`src/rtl/seq_det_arbiter_if.sv`:
```
// Bundle between the serial requesters, the arbiter and the shared sequence detector.
// The arbiter sits on the slave side; requesters and detector are the master side.
interface seq_det_arbiter_if #(
    parameter int NCH   = 4,
    parameter int CNT_W = 8
);
    logic [NCH-1:0]       req;
    logic [NCH-1:0]       bit_in;
    logic                 cnt_clr;
    logic [NCH-1:0]       grant;
    logic                 busy;
    logic                 det_clr;
    logic                 det_en;
    logic                 det_in;
    logic                 det_match;
    logic [NCH-1:0]       match_pulse;
    logic [NCH*CNT_W-1:0] match_cnt;

    modport master (
        output req, bit_in, cnt_clr, det_match,
        input  grant, busy, det_clr, det_en, det_in, match_pulse, match_cnt
    );

    modport slave (
        input  req, bit_in, cnt_clr, det_match,
        output grant, busy, det_clr, det_en, det_in, match_pulse, match_cnt
    );
endinterface

```
`src/rtl/seq_det_arbiter.sv`:
```
// Round-robin time-sharing of one Mealy sequence detector between NCH serial channels,
// one frame of FRAME_LEN bits per grant, with saturating per-channel match counters.
module seq_det_arbiter #(
    parameter int NCH       = 4,
    parameter int FRAME_LEN = 8,
    parameter int CNT_W     = 8
) (
    input  logic                clk,
    input  logic                rst_n,
    seq_det_arbiter_if.slave    bus
);

    localparam int IDX_W = (NCH > 1) ? $clog2(NCH) : 1;
    localparam int BC_W  = $clog2(FRAME_LEN + 1);

    typedef enum logic [1:0] {
        IDLE    = 2'd0,
        CLEAR   = 2'd1,
        RUN     = 2'd2,
        RELEASE = 2'd3
    } state_t;

    state_t               state_reg;
    logic [NCH-1:0]       grant_reg;
    logic [IDX_W-1:0]     ptr_reg;
    logic [IDX_W-1:0]     gidx_reg;
    logic [BC_W-1:0]      bit_cnt_reg;
    logic                 busy_reg;
    logic                 det_clr_reg;
    logic [NCH-1:0]       match_pulse_reg;

    logic                 found_next;
    logic [IDX_W-1:0]     pick_next;
    logic                 req_g;
    logic                 det_en;
    logic                 hit;

    // Channel index k+1 places after the round-robin pointer.
    function automatic logic [IDX_W-1:0] rr_idx(input logic [IDX_W-1:0] p, input int k);
        int s;
        s = (int'(p) + k + 1) % NCH;
        return IDX_W'(s);
    endfunction

    always_comb begin
        found_next = 1'b0;
        pick_next  = '0;
        for (int k = 0; k < NCH; k++) begin
            if (!found_next && bus.req[rr_idx(ptr_reg, k)]) begin
                found_next = 1'b1;
                pick_next  = rr_idx(ptr_reg, k);
            end
        end
    end

    // grant_reg is one-hot or zero, so AND-OR acts as the channel mux.
    assign req_g  = |(grant_reg & bus.req);
    assign det_en = (state_reg == RUN) && req_g;
    assign hit    = det_en && bus.det_match;

    always_ff @(posedge clk or negedge rst_n) begin
        if (!rst_n) begin
            state_reg   <= IDLE;
            grant_reg   <= '0;
            ptr_reg     <= IDX_W'(NCH - 1);
            gidx_reg    <= '0;
            bit_cnt_reg <= '0;
            busy_reg    <= 1'b0;
            det_clr_reg <= 1'b0;
        end else begin
            case (state_reg)
                IDLE: begin
                    if (found_next) begin
                        grant_reg   <= NCH'(1) << pick_next;
                        gidx_reg    <= pick_next;
                        busy_reg    <= 1'b1;
                        det_clr_reg <= 1'b1;
                        state_reg   <= CLEAR;
                    end
                end
                CLEAR: begin
                    det_clr_reg <= 1'b0;
                    bit_cnt_reg <= '0;
                    state_reg   <= RUN;
                end
                RUN: begin
                    if (!req_g) begin
                        busy_reg  <= 1'b0;
                        state_reg <= RELEASE;
                    end else begin
                        bit_cnt_reg <= bit_cnt_reg + BC_W'(1);
                        if (bit_cnt_reg == BC_W'(FRAME_LEN - 1)) begin
                            busy_reg  <= 1'b0;
                            state_reg <= RELEASE;
                        end
                    end
                end
                RELEASE: begin
                    grant_reg <= '0;
                    ptr_reg   <= gidx_reg;
                    state_reg <= IDLE;
                end
                default: begin
                    state_reg <= IDLE;
                end
            endcase
        end
    end

    always_ff @(posedge clk or negedge rst_n) begin
        if (!rst_n) begin
            match_pulse_reg <= '0;
        end else begin
            match_pulse_reg <= hit ? grant_reg : '0;
        end
    end

    // Clear beats a coincident match; counters stick at all-ones.
    for (genvar gi = 0; gi < NCH; gi++) begin : g_cnt
        logic [CNT_W-1:0] cnt_reg;

        always_ff @(posedge clk or negedge rst_n) begin
            if (!rst_n) begin
                cnt_reg <= '0;
            end else if (bus.cnt_clr) begin
                cnt_reg <= '0;
            end else if (hit && grant_reg[gi] && (cnt_reg != {CNT_W{1'b1}})) begin
                cnt_reg <= cnt_reg + CNT_W'(1);
            end
        end

        assign bus.match_cnt[gi*CNT_W +: CNT_W] = cnt_reg;
    end

    assign bus.grant       = grant_reg;
    assign bus.busy        = busy_reg;
    assign bus.det_clr     = det_clr_reg;
    assign bus.det_en      = det_en;
    assign bus.det_in      = |(grant_reg & bus.bit_in);
    assign bus.match_pulse = match_pulse_reg;

endmodule
```
`src/flat_wrapper.sv`:
```
// flat-port wrapper written by rule: the top's interface ports become plain ports
module seq_det_arbiter_flat 
#(
    parameter int NCH       = 4,
    parameter int FRAME_LEN = 8,
    parameter int CNT_W     = 8
)
  (clk, rst_n, bus_req, bus_bit_in, bus_cnt_clr, bus_det_match, bus_grant, bus_busy, bus_det_clr, bus_det_en, bus_det_in, bus_match_pulse, bus_match_cnt);
  seq_det_arbiter_if #(.NCH(NCH), .CNT_W(CNT_W)) bus_i ();
  input  logic clk;
  input  logic rst_n;
  input wire logic [$bits(bus_i.req)-1:0] bus_req;
  input wire logic [$bits(bus_i.bit_in)-1:0] bus_bit_in;
  input wire logic [$bits(bus_i.cnt_clr)-1:0] bus_cnt_clr;
  input wire logic [$bits(bus_i.det_match)-1:0] bus_det_match;
  output wire logic [$bits(bus_i.grant)-1:0] bus_grant;
  output wire logic [$bits(bus_i.busy)-1:0] bus_busy;
  output wire logic [$bits(bus_i.det_clr)-1:0] bus_det_clr;
  output wire logic [$bits(bus_i.det_en)-1:0] bus_det_en;
  output wire logic [$bits(bus_i.det_in)-1:0] bus_det_in;
  output wire logic [$bits(bus_i.match_pulse)-1:0] bus_match_pulse;
  output wire logic [$bits(bus_i.match_cnt)-1:0] bus_match_cnt;
  assign bus_i.req = bus_req;
  assign bus_i.bit_in = bus_bit_in;
  assign bus_i.cnt_clr = bus_cnt_clr;
  assign bus_i.det_match = bus_det_match;
  assign bus_grant = bus_i.grant;
  assign bus_busy = bus_i.busy;
  assign bus_det_clr = bus_i.det_clr;
  assign bus_det_en = bus_i.det_en;
  assign bus_det_in = bus_i.det_in;
  assign bus_match_pulse = bus_i.match_pulse;
  assign bus_match_cnt = bus_i.match_cnt;
  seq_det_arbiter #(.NCH(NCH), .FRAME_LEN(FRAME_LEN), .CNT_W(CNT_W)) u_core (.clk(clk), .rst_n(rst_n), .bus(bus_i));
endmodule
```
`config.mk`:
```
export PLATFORM = ihp-sg13g2
export DESIGN_NAME = seq_det_arbiter_flat
export DESIGN_NICKNAME = d
export VERILOG_FILES = /design/src/rtl/seq_det_arbiter_if.sv /design/src/rtl/seq_det_arbiter.sv /design/src/flat_wrapper.sv
export SDC_FILE = /design/constraint.sdc
export NUM_CORES = 1
export LEC_CHECK = 0
export ABC_CLOCK_PERIOD_IN_PS = 1600
export BUFFER_PORTS_ARGS = -buffer_cell sg13g2_buf_2
export CAP_MARGIN = 40
export CORE_MARGIN = 25
export CORE_UTILIZATION = 55
export CTS_CLUSTER_SIZE = 4
export DETAILED_ROUTE_END_ITERATION = 8
export HOLD_SLACK_MARGIN = 0.1
export PLACE_DENSITY = 0.78
export SLEW_MARGIN = 20
export SYNTH_ARGS = -nofsm -noshare
export SYNTH_HDL_FRONTEND = slang
export SYNTH_SLANG_ARGS = --single-unit
```
`constraint.sdc`:
```
create_clock -name clk -period 1.6 [get_ports clk]
set_input_delay 0.4 -clock clk [delete_from_list [all_inputs] [get_ports clk]]
set_output_delay 0.4 -clock clk [all_outputs]
set_load 0.005 [all_outputs]
```
==> results of run 1 <==
-- worst max-delay path: cells and delay by family, from the launching register on --
kind | cells | cell delay [ps]
flops | 1 | 230
compound gates | 1 | 210
buf+inv | 2 | 140
simple gates | 1 | 190
-- how the worst max path moves through the flow --
stage / start / end / slack (ps) / cells after the start
floorplan: bus_req[2] / bus_det_en / 360 / 4
detailed placement: bus_req[2] / u_core.g_cnt[1].cnt_reg[5]$_DFFE_PN0P_ / 120 / 6
CTS: u_core.state_reg[0]$_DFFE_PN0P_ / bus_det_en / 170 / 4
global route: u_core.state_reg[0]$_DFFE_PN0P_ / bus_det_en / 70 / 4
finish: u_core.state_reg[0]$_DFFE_PN0P_ / bus_det_en / 200 / 4
global placement: bus_req[2] / u_core.g_cnt[2].cnt_reg[3]$_DFFE_PN0P_ / 170 / 6
-- cells by family (layout without fill, tap and decap cells) --
| family | count (synthesis) | count (layout) |
|---|---|---|
| and+or+nand+nor | 150 | 150 |
| AOI/OAI and AO/OA | 57 | 57 |
| muxes | 15 | 15 |
| DFF | 52 | 52 |
| buffers and inverters | 37 | 123 |
-- area by class of cell --
cell class,count,area [um^2]
clock buffer,9,130.6
clock inverter,4,21.77
fill,425,2801
inverter,27,148.8
multi-input combinational,222,2263
sequential,52,2547
timing repair buffer,83,709.4
-- layout by cell type, fill, tap and decap left out, types with 2 or more instances in the layout --
cell type | netlist | final
a21o_1 | 3 | 3
a21oi_1 | 20 | 20
a221oi_1 | 9 | 9
a22oi_1 | 6 | 6
and2_1 | 13 | 13
and3_1 | 3 | 3
and4_1 | 5 | 5
buf_1 | 7 | 24
buf_2 | 1 | 59
buf_4 | 1 | 9
dfrbpq_1 | 52 | 52
inv_1 | 26 | 30
mux2_1 | 15 | 15
nand2_1 | 23 | 23
nand2b_1 | 7 | 7
nand3_1 | 10 | 10
nand4_1 | 5 | 5
nor2_1 | 28 | 28
nor2b_1 | 9 | 9
nor3_1 | 19 | 19
nor4_1 | 12 | 12
o21ai_1 | 19 | 19
or2_1 | 4 | 4
or3_1 | 2 | 2
or4_1 | 6 | 6
-- metrics by stage --
stage	util, %	cell area [um^2]	setup WS [ps]	power (mW)
after global placement	65.74	5668	171.6	2.700
final	67.51	5821	204.7	3.180
after CTS	67.51	5821	169.3	3.206
after global routing	67.51	5821	70.74	3.350
after floorplan	-	5057	361.9	2.480
after detailed placement	65.74	5668	121.0	2.723
-- report_power, final --
group | internal [mW] | switching (mW)
registers | 1.98 | 0.108
logic | 0.236 | 0.372
clock network | 0.215 | 0.272
-- layer usage --
layer	up-vias	GRT usage [%]	share of wire, %
Metal1	1316	-	-
Metal2	1081	18.01	52
Metal3	74	9.515	43
Metal4	2	0	4.9
Metal5	-	0	0.28
==> out/qor.yml, run 1 <==
outcome: "finished, final reports clean"
synth-seq-area-share_pct: 50.38
vias: 2473
cts.sinks: 52
synth-seq-cells: 52
path_clk_slew_ps: 50
fin_cells: 397
nNetsFinal: 407
fmax_ghz: 0.7167
drc_errors: 0
io_pins: 56
synth_comb_area_leader: "simple AND/OR/NAND/NOR gates"
critPathLaunchType: "flip-flop"
area_growth_pct: 15.11
syn_area_um2: 5057
synth_area_leaders: "dfrbpq_1 50%, mux2_1 5.4%, nor2_1 4.0%, a21oi_1 3.6%, nor3_1 3.4%"
drive_gt1_share_pct: 18.14
cp-end-kind: "primary output"
crit_arrival_ps: 1000
postSynthCellCount: 311
setup_viol: 0
hold_viol: 0
grt_remaining_overflow: 0
ys_top_cells_by_count: "52 x dfrbpq_1, 28 x nor2_1, 26 x inv_1"
post-place-cells: 384
slowest_stage: "dfrbpq_1"
whs_ps: 288.4
drv_fanout: 0
finalCriticalPeriod_ps: 1395
synthMuxAreaShare_pct: 5.382
hp-class: "flip-flop to flip-flop"
ys_types: 31
syn-num-nets: 323
vias_per_cell: 6.229
power_leakage_nw: 202.5
grt_start_max_net_pins: 9
worst_pin_slew_ps: 279.1
ys.flop_type: "dfrbpq_1"
cts_setup_buffers: 0
worstSetupPathType: "flip-flop to primary output"
r2r_end: "u_core.g_cnt[0].cnt_reg[5]$_DFFE_PN0P_"
synth_warnings: 1
final_max_slew_viol_count: 0
maxCapViolations: 0
synth_top_area_cell: "dfrbpq_1"
vdd_drop_max_mv: 9.790
cts_resized: 0
postSynthAreaPerCell_um2: 16.26
skew_ps: 4.358
firstDrtPassIters: 4
clockRootBuffer: "buf_4"
rows: 24
min_period_over_period_pct: 87.21
ctsHoldBuffers: 0
initial_core_util_pct: 58.65
fp.dieW_um: 145.9
wl_metal3_um: 4329
synth.top_cell.area_share_pct: 50.38
cts_tree: "built"
r2r_slack_ps: 280
min_from: "u_core.bus.busy$_DFFE_PN0P_"
rsz0062_at_grt: "no"
grtUsageTotal_pct: 6.630
wl_metal4_um: 497
antenna_found_initial: 0
drt-initial-drc-count: 211
grt_pass1_wl_um: 16110
dieArea_um2: 21280
slew_headroom_pct: 88.87
num_tap_cells: 0
clk_latency_ps: 230
core_area_um2: 8622
portBuffers: 55
slowest_delay_ps: 230
synth_xor_xnor_area_share_pct: 0
synth_simple_gate_area_share_pct: 27.74
powerDensity_nw_per_um2: 546.3
ant_nets: 0
cp_max_fo: 6
cts_buffers: 9
globalplace.congestion: 0.5093
hold_end: "u_core.bus.busy$_DFFE_PN0P_"
dieHeight_um: 145.9
largest_register_ffs: 32
wl_per_cell_um: 25.42
hpwlAfterDp_um: 8024
wl_um: 10090
drt-metal2-wl_um: 5236
grt_pass1_vias: 2486
antenna_cells: 0
setup_tns_ps: 0
synth.most_common_cell: "dfrbpq_1"
reg2reg_depth: 5
crit_required_ps: 1200
synth_compound_area_share_pct: 11.62
r2r-start: "u_core.state_reg[0]$_DFFE_PN0P_"
cp_cell_sequence: "nand2b_2, a21o_1, inv_2, buf_2"
hold_depth: 2
clk_path_buf_depth: 2
h-tree-depth: 3
Power figures use the tool's default switching activity.
==> inputs of run 2 (changes only) <==
RECOVER_POWER = 25   (was not set)
==> run 2 against run 1 <==
  * Combinational power is essentially flat
  * Power up 0.17%
  * Via count rose by 0.85%
  * Largest cell class unchanged
  * Wire length is 0.13% higher
  * Highest routed layer is now Metal4
  * Utilization fell by 0.063 points
  * Clock skew hardly changed
==> out/qor.yml, run 2 (same netlist as run 1, synthesis figures left out) <==
outcome: "finished, final reports clean"
setup_tns_ps: 0  # unchanged
core_area_um2: 8622  # unchanged
io_pins: 56  # unchanged
cts_buffers: 9  # unchanged
ctsHoldBuffers: 0  # unchanged
dieHeight_um: 145.9  # unchanged
maxCapViolations: 0  # unchanged
area_growth_pct: 15.00  # about the same
crit_arrival_ps: 1000  # about the same
firstDrtPassIters: 5  # +1
clk_latency_ps: 230  # about the same
antenna_cells: 0  # unchanged
setup_viol: 0  # unchanged
wl_per_cell_um: 25.45  # +0.13%
vdd_drop_max_mv: 9.794  # about the same
setup_slack_ps: 202.6  # -2.160 ps
post-place-cells: 384  # unchanged
path_clk_slew_ps: 50  # about the same
fp.dieW_um: 145.9  # unchanged
vias: 2494  # +0.85%
crit_required_ps: 1200  # about the same
reg2reg_depth: 5  # unchanged
min_period_over_period_pct: 87.34  # +0.13 points
largest_register_ffs: 32  # unchanged
wl_um: 10110  # +0.13%
rsz0062_at_grt: "no"
placed_area_um2: 5668  # unchanged
powerDensity_nw_per_um2: 547.7  # +0.26%
fin_cells: 397  # unchanged
hold_viol: 0  # unchanged
drive_gt1_share_pct: 17.38  # -0.76 points
dieArea_um2: 21280  # unchanged
fin_util_pct: 67.45  # about the same
portBuffers: 55  # unchanged
cts_resized: 0  # unchanged
h-tree-depth: 3  # unchanged
hpwlAfterDp_um: 8024  # unchanged
final_max_slew_viol_count: 0  # unchanged
clk_path_buf_depth: 2  # unchanged
drt-initial-drc-count: 211  # unchanged
vias_per_cell: 6.282  # +0.85%
hp-class: "flip-flop to flip-flop"
slew_headroom_pct: 88.98  # +0.11 points
final_cell_mix: "56 x buf_2, 52 x dfrbpq_1, 30 x inv_1"
worst_pin_slew_ps: 276.4  # -2.689 ps
post-place-ws_ps: 121.0  # unchanged
cts_tree: "built"
layout_commonest_cell: "buf_2"
fin_area_um2: 5815  # about the same
cp-end-kind: "primary output"
grt_pass1_vias: 2486  # unchanged
grtUsageTotal_pct: 6.630  # unchanged
hold_depth: 2  # unchanged
power_leakage_nw: 202.2  # -0.11%
num_tap_cells: 0  # unchanged
grt_pass1_wl_um: 16110  # unchanged
skew_ps: 4.680  # +0.3219 ps
rows: 24  # unchanged
finalCriticalPeriod_ps: 1397  # +2.160 ps
cts_setup_buffers: 0  # unchanged
cts.sinks: 52  # unchanged
grt_remaining_overflow: 0  # unchanged
critPathLaunchType: "flip-flop"
grt_start_max_net_pins: 9  # unchanged
nNetsFinal: 407  # unchanged
fmax_ghz: 0.7156  # -0.15%
ant_nets: 0  # unchanged
drv_fanout: 0  # unchanged
clockRootBuffer: "buf_4"
globalplace.congestion: 0.5093  # unchanged
cp_max_fo: 6  # unchanged
worstSetupPathType: "flip-flop to primary output"
initial_core_util_pct: 58.65  # unchanged
antenna_found_initial: 0  # unchanged
drc_errors: 0  # unchanged
==> run 2: metal layers <==
layer   global-route usage (%)  wire length (um)  up-vias
Metal5                       0                 0        -
Metal4                       0               439        0
Metal3                   9.515              4326       80
Metal2                   18.01              5339     1098
Metal1                       -                 -     1316
==> run 2: cell type report <==
cell class	count	area, um^2
clock buffers	9	130.6
clock inverters	4	21.77
fillers	428	2807
inverters	27	148.8
multi-input cells	222	2263
flip-flops and latches	52	2547
repair buffers	83	704.0
==> run 2: worst max-delay path: stages (launching register included) <==
cell      delay, ps
dfrbpq_1        230
nand2b_2        190
a21o_1          210
inv_2            50
buf_2            80
==> run 2: path summary, 6_finish.rpt <==
check,start,end,slack [ps]
min in group asynchronous,rst_n,u_core.g_cnt[2].cnt_reg[7]$_DFFE_PN0P_,570
setup reg to reg,u_core.state_reg[0]$_DFFE_PN0P_,u_core.g_cnt[1].cnt_reg[6]$_DFFE_PN0P_,280
setup / recovery,u_core.state_reg[0]$_DFFE_PN0P_,bus_det_en,200
hold reg to reg,u_core.bus.busy$_DFFE_PN0P_,u_core.bus.busy$_DFFE_PN0P_,290
max in group asynchronous,rst_n,u_core.g_cnt[0].cnt_reg[2]$_DFFE_PN0P_,710
hold / removal,u_core.bus.busy$_DFFE_PN0P_,u_core.bus.busy$_DFFE_PN0P_,290
==> run 2: power breakdown <==
group	internal [mW]	switching [mW]	total, mW
Sequential	1.98	0.108	2.08
Clock	0.215	0.276	0.491
Combinational	0.235	0.374	0.609
Total	2.43	0.758	3.19
==> run 2: metrics by stage <==
step	power, mW	hold slack, ps
floorplan	2.480	257.8
global placement	2.700	272.7
detailed placement	2.723	278.6
CTS	3.206	291.6
global route	3.349	305.6
finish	3.185	288.4
